<file path="config.mk">
export PLATFORM = ihp-sg13g2
export DESIGN_NAME = mc_controller
export DESIGN_NICKNAME = d
export VERILOG_FILES = /design/src/rtl/mc_pkg.sv /design/src/rtl/mc_alu_decoder.sv /design/src/rtl/mc_controller.sv
export SDC_FILE = /design/constraint.sdc
export NUM_CORES = 1
export LEC_CHECK = 0
export BUFFER_PORTS_ARGS = -buffer_cell sg13g2_buf_2
export CAP_MARGIN = 10
export CORE_AREA = 35 35 98 101
export CTS_CLUSTER_SIZE = 8
export DETAILED_ROUTE_END_ITERATION = 8
export DIE_AREA = 0 0 133 136
export PLACE_DENSITY = 0.55
export SKIP_LAST_GASP = 1
export SLEW_MARGIN = 15
export SYNTH_ARGS = -nofsm -noshare
export SYNTH_HDL_FRONTEND = slang
export SYNTH_SLANG_ARGS = --single-unit
</file>
<file path="constraint.sdc">
create_clock -name clk_i -period 0.9 [get_ports clk_i]
set_input_delay 0.045 -clock clk_i [delete_from_list [all_inputs] [get_ports clk_i]]
set_output_delay 0.045 -clock clk_i [all_outputs]
set_load 0.1 [all_outputs]
</file>
<file path="src/rtl/mc_pkg.sv">
// rtl/mc_pkg.sv - shared types and encodings for the multicycle MIPS sequencer
package mc_pkg;

   typedef enum logic [3:0] {
      S_FETCH    = 4'd0,
      S_DECODE   = 4'd1,
      S_MEMADR   = 4'd2,
      S_MEMRD    = 4'd3,
      S_MEMWB    = 4'd4,
      S_MEMWR    = 4'd5,
      S_EXECUTE  = 4'd6,
      S_ALUWB    = 4'd7,
      S_BRANCH   = 4'd8,
      S_ADDIEXEC = 4'd9,
      S_ADDIWB   = 4'd10,
      S_JUMP     = 4'd11
   } state_t;

   localparam logic [5:0] OP_RTYPE = 6'b000000;
   localparam logic [5:0] OP_LW    = 6'b100011;
   localparam logic [5:0] OP_SW    = 6'b101011;
   localparam logic [5:0] OP_BEQ   = 6'b000100;
   localparam logic [5:0] OP_BNE   = 6'b000101;
   localparam logic [5:0] OP_ADDI  = 6'b001000;
   localparam logic [5:0] OP_J     = 6'b000010;

   localparam logic [5:0] FUNCT_ADD = 6'b100000;
   localparam logic [5:0] FUNCT_SUB = 6'b100010;
   localparam logic [5:0] FUNCT_AND = 6'b100100;
   localparam logic [5:0] FUNCT_OR  = 6'b100101;
   localparam logic [5:0] FUNCT_SLT = 6'b101010;

   localparam logic [2:0] ALU_ADD = 3'b010;
   localparam logic [2:0] ALU_SUB = 3'b110;
   localparam logic [2:0] ALU_AND = 3'b000;
   localparam logic [2:0] ALU_OR  = 3'b001;
   localparam logic [2:0] ALU_SLT = 3'b111;

   localparam logic [1:0] ALUOP_ADD   = 2'b00;
   localparam logic [1:0] ALUOP_SUB   = 2'b01;
   localparam logic [1:0] ALUOP_FUNCT = 2'b10;

   localparam logic [1:0] SRCB_B      = 2'b00;
   localparam logic [1:0] SRCB_FOUR   = 2'b01;
   localparam logic [1:0] SRCB_IMM    = 2'b10;
   localparam logic [1:0] SRCB_IMMSH2 = 2'b11;

   localparam logic [1:0] PCSRC_ALURESULT = 2'b00;
   localparam logic [1:0] PCSRC_ALUOUT    = 2'b01;
   localparam logic [1:0] PCSRC_JUMP      = 2'b10;

endpackage

</file>
<file path="src/rtl/mc_alu_decoder.sv">
// rtl/mc_alu_decoder.sv - maps aluop and funct to the ALU control code
module mc_alu_decoder
   import mc_pkg::*;
(
   input  logic [1:0] aluop,
   input  logic [5:0] funct,
   output logic [2:0] alucontrol
);

   // Fixed add/sub for address and branch math, funct lookup for R-type
   always_comb begin
      alucontrol = ALU_ADD;
      case (aluop)
         ALUOP_ADD: alucontrol = ALU_ADD;
         ALUOP_SUB: alucontrol = ALU_SUB;
         ALUOP_FUNCT: begin
            case (funct)
               FUNCT_ADD: alucontrol = ALU_ADD;
               FUNCT_SUB: alucontrol = ALU_SUB;
               FUNCT_AND: alucontrol = ALU_AND;
               FUNCT_OR:  alucontrol = ALU_OR;
               FUNCT_SLT: alucontrol = ALU_SLT;
               default:   alucontrol = ALU_ADD;
            endcase
         end
         default: alucontrol = ALU_ADD;
      endcase
   end

endmodule

</file>
<file path="src/rtl/mc_controller.sv">
// rtl/mc_controller.sv - multicycle MIPS Moore sequencer; MC_CONTROLLER_BNE_EN adds bne
module mc_controller
   import mc_pkg::*;
(
   input  logic       clk_i,
   input  logic       reset_ni,
   input  logic [5:0] op_i6,
   input  logic [5:0] funct_i6,
   input  logic       zero_i,
   input  logic       mem_ready_i,
   output logic       iord_o,
   output logic       irwrite_o,
   output logic       pcwrite_o,
   output logic       memwrite_o,
   output logic       regwrite_o,
   output logic       regdst_o,
   output logic       memtoreg_o,
   output logic       alusrca_o,
   output logic [1:0] alusrcb_o2,
   output logic [1:0] pcsrc_o2,
   output logic [2:0] alucontrol_o3,
   output logic       illegal_o,
   output logic [3:0] state_o4
);

   state_t     state;
   state_t     decode_next;
   logic       decode_illegal;
   logic       branch_take;
   logic [1:0] aluop;
   logic       irwrite_raw;
   logic       pcwrite_raw;
   logic       memwrite_raw;
   logic       regwrite_raw;

   // Opcode dispatch out of DECODE; unknown opcodes fall back to FETCH
   always_comb begin
      decode_next    = S_FETCH;
      decode_illegal = 1'b0;
      case (op_i6)
         OP_LW, OP_SW: decode_next = S_MEMADR;
         OP_RTYPE:     decode_next = S_EXECUTE;
         OP_BEQ:       decode_next = S_BRANCH;
`ifdef MC_CONTROLLER_BNE_EN
         OP_BNE:       decode_next = S_BRANCH;
`endif
         OP_ADDI:      decode_next = S_ADDIEXEC;
         OP_J:         decode_next = S_JUMP;
         default:      decode_illegal = 1'b1;
      endcase
   end

   // Branch condition: bne inverts the zero flag when enabled
   always_comb begin
`ifdef MC_CONTROLLER_BNE_EN
      branch_take = (op_i6 == OP_BNE) ? ~zero_i : zero_i;
`else
      branch_take = zero_i;
`endif
   end

   // State register with next-state selection; memory states wait for ready
   always_ff @(posedge clk_i or negedge reset_ni) begin
      if (!reset_ni) begin
         state <= S_FETCH;
      end else begin
         case (state)
            S_FETCH:    state <= mem_ready_i ? S_DECODE : S_FETCH;
            S_DECODE:   state <= decode_next;
            S_MEMADR:   state <= (op_i6 == OP_LW) ? S_MEMRD : S_MEMWR;
            S_MEMRD:    state <= mem_ready_i ? S_MEMWB : S_MEMRD;
            S_MEMWB:    state <= S_FETCH;
            S_MEMWR:    state <= mem_ready_i ? S_FETCH : S_MEMWR;
            S_EXECUTE:  state <= S_ALUWB;
            S_ALUWB:    state <= S_FETCH;
            S_BRANCH:   state <= S_FETCH;
            S_ADDIEXEC: state <= S_ADDIWB;
            S_ADDIWB:   state <= S_FETCH;
            S_JUMP:     state <= S_FETCH;
            default:    state <= S_FETCH;
         endcase
      end
   end

   // Per-state datapath control; anything not named for a state stays 0
   always_comb begin
      iord_o       = 1'b0;
      irwrite_raw  = 1'b0;
      pcwrite_raw  = 1'b0;
      memwrite_raw = 1'b0;
      regwrite_raw = 1'b0;
      regdst_o     = 1'b0;
      memtoreg_o   = 1'b0;
      alusrca_o    = 1'b0;
      alusrcb_o2   = SRCB_B;
      pcsrc_o2     = PCSRC_ALURESULT;
      aluop        = ALUOP_ADD;
      illegal_o    = 1'b0;
      case (state)
         S_FETCH: begin
            alusrcb_o2  = SRCB_FOUR;
            irwrite_raw = mem_ready_i;
            pcwrite_raw = mem_ready_i;
         end
         S_DECODE: begin
            alusrcb_o2 = SRCB_IMMSH2;
            illegal_o  = decode_illegal;
         end
         S_MEMADR: begin
            alusrca_o  = 1'b1;
            alusrcb_o2 = SRCB_IMM;
         end
         S_MEMRD: iord_o = 1'b1;
         S_MEMWB: begin
            memtoreg_o   = 1'b1;
            regwrite_raw = 1'b1;
         end
         S_MEMWR: begin
            iord_o       = 1'b1;
            memwrite_raw = 1'b1;
         end
         S_EXECUTE: begin
            alusrca_o = 1'b1;
            aluop     = ALUOP_FUNCT;
         end
         S_ALUWB: begin
            regdst_o     = 1'b1;
            regwrite_raw = 1'b1;
         end
         S_BRANCH: begin
            alusrca_o   = 1'b1;
            aluop       = ALUOP_SUB;
            pcsrc_o2    = PCSRC_ALUOUT;
            pcwrite_raw = branch_take;
         end
         S_ADDIEXEC: begin
            alusrca_o  = 1'b1;
            alusrcb_o2 = SRCB_IMM;
         end
         S_ADDIWB: regwrite_raw = 1'b1;
         S_JUMP: begin
            pcsrc_o2    = PCSRC_JUMP;
            pcwrite_raw = 1'b1;
         end
         default: ;
      endcase
   end

   // Reset holds every write enable low even though FETCH would follow ready
   assign irwrite_o  = irwrite_raw  & reset_ni;
   assign pcwrite_o  = pcwrite_raw  & reset_ni;
   assign memwrite_o = memwrite_raw & reset_ni;
   assign regwrite_o = regwrite_raw & reset_ni;
   assign state_o4   = state;

   mc_alu_decoder u_alu_decoder (
      .aluop      (aluop),
      .funct      (funct_i6),
      .alucontrol (alucontrol_o3)
   );

endmodule

</file>
==> results.yml, run 1 <==
outcome:
  status: "complete, but fails checks"
  violations: "negative setup slack"
finish:
  final_nets: 181
  diodes: 0
  fin_cells: 163
  synthToLayoutAreaGrowth_pct: 131
  mostFrequentLayoutCell: "buf_2"
  drive_above_1_share_pct: 50.3
  final_cell_mix: "buf_2 (29), buf_1 (23), buf_16 (15)"
  largest_reg_flops: 4
die:
  initial_core_util_pct: 26.9
  die_area_um2: 18100
  fp.dieW_um: 133
  io_pins: 36
  n_tap_cell: 0
  num_rows: 16
  die_height_um: 136
  fp.coreArea_um2: 3800
setup_path:
  cp-start-kind: "register"
  cp-end-kind: "register"
  cp_slowest_cell: "dfrbpq_2"
  critPathKind: "reg -> reg"
  max_stage_delay_ns: 0.21
  crit_chain: "nand2b_2, buf_1, buf_1, buf_1, buf_1, buf_1, nor2_1, a221oi_1, o21ai_1"
  crit_required_ns: 0.91
  worstPathMaxFanout: 6
  reg2reg_from: "state_o4[2]$_DFF_PN0_"
  critical_path.most_common_cell: "buf_1"
  timing.rr.end: "state_o4[1]$_DFF_PN0_"
  reg2reg_slack_ns: -0.1
  arrival_ns: 1.01
  r2r_cells: 9
hold_path:
  hp-start: "op_i6[3]"
  hold_path.class: "in -> reg"
  hold_depth: 2
  holdPathEnd: "state_o4[1]$_DFF_PN0_"
power:
  swShare_pct: 42.5
  pwr-share-clk_pct: 7.7
  seqPwrFrac_pct: 21.3
  p_leak_nw: 120
  ir_drop_v: 0.00523
  p_comb_share_pct: 71.0
  p_sw_w: 0.000586
  power_density_nw_per_um2: 582
  p_int_w: 0.000793
sta:
  max_clock_freq_ghz: 1.00
  period_minus_slack_ns: 1.00
  rsz0062_at_grt: "true"
  tns_ns: -0.675
  clock_skew_ns: 0.000335
  drv_fanout: 0
  finalHoldViolCount: 0
  setup_viol: 13
  tightestPinTransition_ns: 0.218
  drv_slew: 0
  fin_ws_ns: -0.0996
  min_period_over_period_pct: 111
  max_slew_margin_pct: 91.3
synthesis:
  syn_inst: 92
  synth_seq_cells: 4
  syn_nets: 108
  ys_types: 26
  syn-cell-area_um2: 1020
  ys_seq_area_share_pct: 19.2
  synth_flop_cell: "dfrbpq_1"
  syn_avg_cell_area_um2: 11.1
  yosys_warnings: 1
clock_tree:
  clkLatencyLatePin_ns: 0.13
  cts_buffer_depth: 2
  clkSlewWorstSetupHoldPaths_ns: 0.03
  cts_made_buffers: 3
  cts.htree.levels: 1
  cts_sinks: 4
  cts_root_buf: "buf_2"
  tritoncts: "done"
job:
  cap_violations: 0
place:
  gp_congestion: 0.538
  dp_cells: 138
  hpwl_mm: 3.48
  port_buffers: 35
route:
  via_per_inst: 5.35
  drtIter0Drc: 27
  drc_errors: 0
  via_count: 872
  wl_per_cell_um: 26.2
  drt_pass1_iterations: 4
  ant_nets: 0
  wirelength_mm: 4.28
grt:
  grt_max_degree: 9
  grt_first_pass_wirelength_mm: 5.96
  grt.overflow.total: 0
  track_usage_pct: 3.02
  antenna_found_initial: 0
  grt_pass1_vias: 866
## cell type report
cell class / count / area [um^2]
Clock buffer: 3 / 27.2
Sequential cell: 4 / 203
Multi-Input combinational cell: 77 / 844
Fill cell: 203 / 1440
Timing Repair Buffer: 72 / 1250
Inverter: 7 / 39.9
## worst max path at each step
stage | startpoint | end | slack (ns) | cells after the start
after floorplan | state_o4[3]$_DFF_PN0_ | alucontrol_o3[2] | -0.60 | 3
after global routing | state_o4[2]$_DFF_PN0_ | regwrite_o | -0.16 | 6
after detailed placement | state_o4[2]$_DFF_PN0_ | alucontrol_o3[1] | 0.004 | 4
final | state_o4[2]$_DFF_PN0_ | state_o4[1]$_DFF_PN0_ | -0.1 | 9
after global placement | state_o4[2]$_DFF_PN0_ | state_o4[1]$_DFF_PN0_ | 0.03 | 5
after CTS | state_o4[3]$_DFF_PN0_ | alusrca_o | -0.09 | 4
## stage by stage
step | hold WS (ns) | power [W] | cell area, um^2 | worst slack, ns | utilization (%)
final | 0.105 | 0.00138 | 2370 | -0.0996 | 62.3
after global routing | 0.104 | 0.00143 | 2370 | -0.157 | 62.3
after CTS | 0.0987 | 0.00132 | 2260 | -0.0893 | 59.4
after detailed placement | 0.241 | 0.00117 | 2050 | 0.00397 | 53.9
after global placement | 0.247 | 0.00116 | 2050 | 0.0282 | 53.9
after floorplan | 0.126 | 0.000792 | 1130 | -0.598 | -
## cell usage after synthesis (3+ instances only)
| cell | count | area (um^2) |
|---|---|---|
| nor2_1 | 12 | 87.1 |
| nor2b_1 | 10 | 90.7 |
| nor3_1 | 8 | 72.6 |
| inv_1 | 7 | 38.1 |
| o21ai_1 | 7 | 63.5 |
| nand2b_1 | 6 | 54.4 |
| nand2_1 | 5 | 36.3 |
| a21oi_1 | 4 | 36.3 |
| dfrbpq_1 | 4 | 196 |
| a22oi_1 | 3 | 32.5 |
| and2_1 | 3 | 27.2 |
| buf_2 | 3 | 27.2 |
## per-layer routing
metal	routed length [um]	global-route usage (%)
Metal4	95	0
Metal2	2470	8.09
Metal5	0	0
Metal3	1710	4.44
## power groups by stage
stage / clock network (W) / logic, W / registers [W]
2_1_floorplan: 0 / 0.000426 / 0.000366
3_3_place_gp: 0 / 0.000861 / 0.000298
3_5_place_dp: 0 / 0.000871 / 0.000300
4_1_cts: 0.000107 / 0.000920 / 0.000294
5_1_grt: 0.000117 / 0.00102 / 0.000295
6_report: 0.000106 / 0.000979 / 0.000293
## critical path: cells and delay by family (launching register included)
| family | cells | cell delay (ns) |
|---|---|---|
| DFF | 1 | 0.21 |
| AOI/OAI and AO/OA | 2 | 0.17 |
| buffers and inverters | 5 | 0.36 |
| and+or+nand+nor | 2 | 0.15 |
## cell families after synthesis
family / synth area share [%]
and+or+nand+nor: 51.1
AOI/OAI and AO/OA: 18.3
buffers and inverters: 8.69
DFF: 19.2
xor gates and xnor gates: 2.84
## timing repair
action	in CTS	in global routing
hold buffers	0	0
resized for setup	10	15
cloned	0	0
endpoints found under the setup margin	15	19
hold endpoints to repair	0	0
setup buffers	20	3
pin swaps	11	16
Power figures use the tool's default switching activity.
==> run 2: changes to the inputs <==
- clock period: 0.9 -> 1.2 ns (I/O delays scaled with it)
==> results.yml, run 2 (synthesis results as in run 1) <==
setup_path:
  reg2reg_from: "state_o4[2]$_DFF_PN0_"
  cp-end-kind: "primary output"
  timing.rr.end: "state_o4[0]$_DFF_PN0_"
  crit_required_ns: 1.14
  critPathKind: "reg -> out"
  r2r_cells: 5
  reg2reg_slack_ns: 0.26
  cp-endpoint: "alucontrol_o3[0]"
  cp-startpoint: "state_o4[2]$_DFF_PN0_"
  worstPathMaxFanout: 8
  arrival_ns: 1.07
  cp-start-kind: "register"
route:
  wl_metal3_mm: 1.60
  metal2Wirelength_mm: 1.99
  drtIter0Drc: 24
  drt_pass1_iterations: 4
  metal4_length_um: 27
  wirelength_mm: 3.61
  drc_errors: 0
  wl_per_cell_um: 27.0
  via_per_inst: 5.32
  ant_nets: 0
  via_count: 713
clock_tree:
  clkSlewWorstSetupHoldPaths_ns: 0.03
  tritoncts: "done"
  cts_buffer_depth: 2
  cts_sinks: 4
  clkLatencyLatePin_ns: 0.13
  cts_root_buf: "buf_2"
  cts.htree.levels: 1
  cts_hold_buf: 0
  cts_made_buffers: 3
die:
  die_height_um: 136
  io_pins: 36
  die_area_um2: 18100
  initial_core_util_pct: 26.9
  n_tap_cell: 0
  num_rows: 16
  fp.dieW_um: 133
  fp.coreArea_um2: 3800
place:
  port_buffers: 35
  hpwl_mm: 3.28
  gp_congestion: 0.526
  dp_slack_ns: 0.192
  placed_cell_area_um2: 1470
power:
  ir_drop_v: 0.00601
  p_leak_nw: 148
  total_power_w: 0.000786
  power_density_nw_per_um2: 519
grt:
  track_usage_pct: 2.61
  grt_pass1_vias: 721
  grt_max_degree: 9
  antenna_found_initial: 0
  grt_first_pass_wirelength_mm: 5.10
  grt.overflow.total: 0
finish:
  diodes: 0
  final_cell_mix: "buf_2 (37), nor2b_1 (9), inv_1 (7), nor2_1 (7), o21ai_1 (7)"
  final_util_pct: 39.8
  synthToLayoutAreaGrowth_pct: 47.9
  drive_above_1_share_pct: 45.5
  final_nets: 152
  final_area_um2: 1510
  largest_reg_flops: 4
  mostFrequentLayoutCell: "buf_2"
outcome:
  status: "finished clean"
sta:
  max_slew_margin_pct: 91.0
  rsz0062_at_grt: "true"
  drv_fanout: 0
  clock_skew_ns: 0.00164
  setup_viol: 0
  min_period_over_period_pct: 93.9
  max_clock_freq_ghz: 0.888
  fin_ws_ns: 0.0733
  drv_slew: 0
  period_minus_slack_ns: 1.13
  tightestPinTransition_ns: 0.226
  finalHoldViolCount: 0
job:
  cap_violations: 0
hold_path:
  hold_path.class: "in -> reg"
-- run 2: changes by cell type in the layout (fill, tap and decap cells not counted), sizes merged --
cell	change
buf	-29
-- run 2: worst min-delay path by stage --
stage,endpoint,startpoint,slack [ns],cells past startpoint
final,state_o4[1]$_DFF_PN0_,op_i6[3],0.12,2
after global routing,state_o4[1]$_DFF_PN0_,op_i6[3],0.14,2
after CTS,state_o4[1]$_DFF_PN0_,op_i6[3],0.13,2
after detailed placement,state_o4[1]$_DFF_PN0_,op_i6[3],0.27,2
after global placement,state_o4[1]$_DFF_PN0_,op_i6[3],0.27,2
after floorplan,state_o4[1]$_DFF_PN0_,op_i6[3],0.14,1
-- run 2: per-stage QoR --
step                cells  hold slack, ns  setup TNS [ns]
floorplan              92           0.141          -0.898
global placement      130           0.267               0
detailed placement    130           0.266               0
CTS                   133           0.129               0
global route          134           0.138        -0.00364
finish                134           0.125               0
-- run 2: routing by layer --
layer	global-route usage, %	up-vias	share of wire (%)
Metal1	-	399	-
Metal2	6.80	304	55
Metal3	3.97	10	44
Metal4	0	0	0.75
Metal5	0	-	0
-- run 2: power breakdown --
group	switching, W	total (W)	internal, W
combinational	0.000340	0.000485	0.000145
clock	0.0000314	0.0000802	0.0000487
sequential	0.0000164	0.000221	0.000205
total	0.000388	0.000786	0.000398
-- run 2: critical path: stages, from the launching register on --
cell,delay (ns)
dfrbpq_2,0.22
nor2b_1,0.16
nand4_1,0.15
buf_2,0.12
nor2_2,0.06
buf_2,0.23
-- run 2: repair_timing --
action | CTS | global route
gates resized for setup | 0 | 1
setup buffers | 0 | 1
setup endpoints to repair | 0 | 2
-- run 2: final cells by class --
type / instances / area (um^2)
Multi-Input combinational cell: 77 / 809
Fill cell: 270 / 2290
Timing Repair Buffer: 43 / 435
Sequential cell: 4 / 203
Clock buffer: 3 / 27.2
Inverter: 7 / 38.1
==> run 3: changes to the inputs <==
- PLACE_DENSITY: 0.55 -> unset
- PLACE_DENSITY_LB_ADDON: unset -> 0.2
==> results.yml, run 3 (synthesis results as in run 1) <==
sta:
  period_minus_slack_ns: 1.09
  finalHoldViolCount: 0
  min_period_over_period_pct: 91.0
  rsz0062_at_grt: "false"
  max_clock_freq_ghz: 0.916
  setup_viol: 0
  drv_fanout: 0
  tightestPinTransition_ns: 0.224
  max_slew_margin_pct: 91.1
  clock_skew_ns: 0.0000333
  fin_ws_ns: 0.108
  drv_slew: 0
route:
  via_count: 721
  metal4_length_um: 20
  wl_metal3_mm: 1.58
  metal2Wirelength_mm: 1.86
  drc_errors: 0
  wl_per_cell_um: 25.8
  drtIter0Drc: 34
  drt_pass1_iterations: 4
  ant_nets: 0
  via_per_inst: 5.38
  wirelength_mm: 3.46
die:
  die_area_um2: 18100
  n_tap_cell: 0
  fp.coreArea_um2: 3800
  initial_core_util_pct: 26.9
  die_height_um: 136
  fp.dieW_um: 133
  num_rows: 16
  io_pins: 36
grt:
  track_usage_pct: 2.56
  grt_first_pass_wirelength_mm: 5.00
  antenna_found_initial: 0
  grt_pass1_vias: 724
  grt_max_degree: 9
  grt.overflow.total: 0
clock_tree:
  cts_sinks: 4
  cts_root_buf: "buf_2"
  clkSlewWorstSetupHoldPaths_ns: 0.03
  cts.htree.levels: 1
  tritoncts: "done"
  cts_buffer_depth: 2
  cts_resized: 0
  cts_made_buffers: 3
  cts_setup_buffers: 0
  clkLatencyLatePin_ns: 0.13
  cts_hold_buf: 0
place:
  port_buffers: 35
  placed_cell_area_um2: 1480
  gp_congestion: 0.519
  dp_slack_ns: 0.221
  hpwl_mm: 3.08
setup_path:
  arrival_ns: 1.03
  worstPathMaxFanout: 6
  cp_slowest_cell: "dfrbpq_2"
  cp-start-kind: "register"
  crit_required_ns: 1.14
  cp-end-kind: "primary output"
  crit_chain: "nor2b_2, nand4_1, nand2b_1, buf_2"
  critPathKind: "reg -> out"
  max_stage_delay_ns: 0.21
finish:
  final_nets: 152
  largest_reg_flops: 4
  mostFrequentLayoutCell: "buf_2"
  final_util_pct: 39.6
  synthToLayoutAreaGrowth_pct: 47.0
  diodes: 0
  final_area_um2: 1500
  drive_above_1_share_pct: 44.0
  final_cell_mix: "buf_2 (36), nor2b_1 (9), buf_1 (8)"
hold_path:
  hold_path.class: "in -> reg"
power:
  power_density_nw_per_um2: 498
  p_leak_nw: 148
  ir_drop_v: 0.00372
job:
  cap_violations: 0
outcome:
  status: "finished clean"
[run 3: layer usage]
metal	GRT usage, %	vias to the layer above	part of all wire [%]
Metal1	-	403	-
Metal2	6.57	311	54
Metal3	3.99	7	46
Metal4	0	0	0.58
Metal5	0	-	0
[run 3: area by class of cell]
cell class	instances	area [um^2]
Sequential cell	4	203
Fill cell	272	2300
Clock buffer	3	27.2
Multi-Input combinational cell	77	809
Inverter	7	38.1
Timing Repair Buffer	43	426
[run 3: worst max-delay path, delay by kind of cell (launching register included)]
kind | cells | cell delay (ns)
buffers and inverters | 1 | 0.20
DFF | 1 | 0.21
and+or+nand+nor | 3 | 0.49
[run 3: power breakdown]
group	switching, W	total, W	internal (W)
registers	0.0000144	0.000219	0.000205
logic	0.000333	0.000453	0.000120
clock network	0.0000293	0.0000780	0.0000486
total	0.000377	0.000750	0.000373
[run 3: path summary, 6_finish.rpt]
kind,start,endpoint,slack [ns],depth (start not counted)
max in group asynchronous,reset_ni,state_o4[3]$_DFF_PN0_,1.04,1
min in group asynchronous,reset_ni,state_o4[2]$_DFF_PN0_,0.14,1
worst min register to register,state_o4[2]$_DFF_PN0_,state_o4[3]$_DFF_PN0_,0.39,2
worst max register to register,state_o4[0]$_DFF_PN0_,state_o4[1]$_DFF_PN0_,0.21,5
worst max-delay path,state_o4[1]$_DFF_PN0_,alucontrol_o3[1],0.11,4
worst min-delay path,op_i6[3],state_o4[1]$_DFF_PN0_,0.12,2
[run 3: stage by stage]
stage	std cells	hold WS [ns]	power, W	setup TNS [ns]
floorplan	92	0.141	0.000573	-0.898
global placement	131	0.255	0.000680	0
detailed placement	131	0.255	0.000680	0
CTS	134	0.115	0.000759	0
global route	134	0.119	0.000785	0
finish	134	0.116	0.000750	0
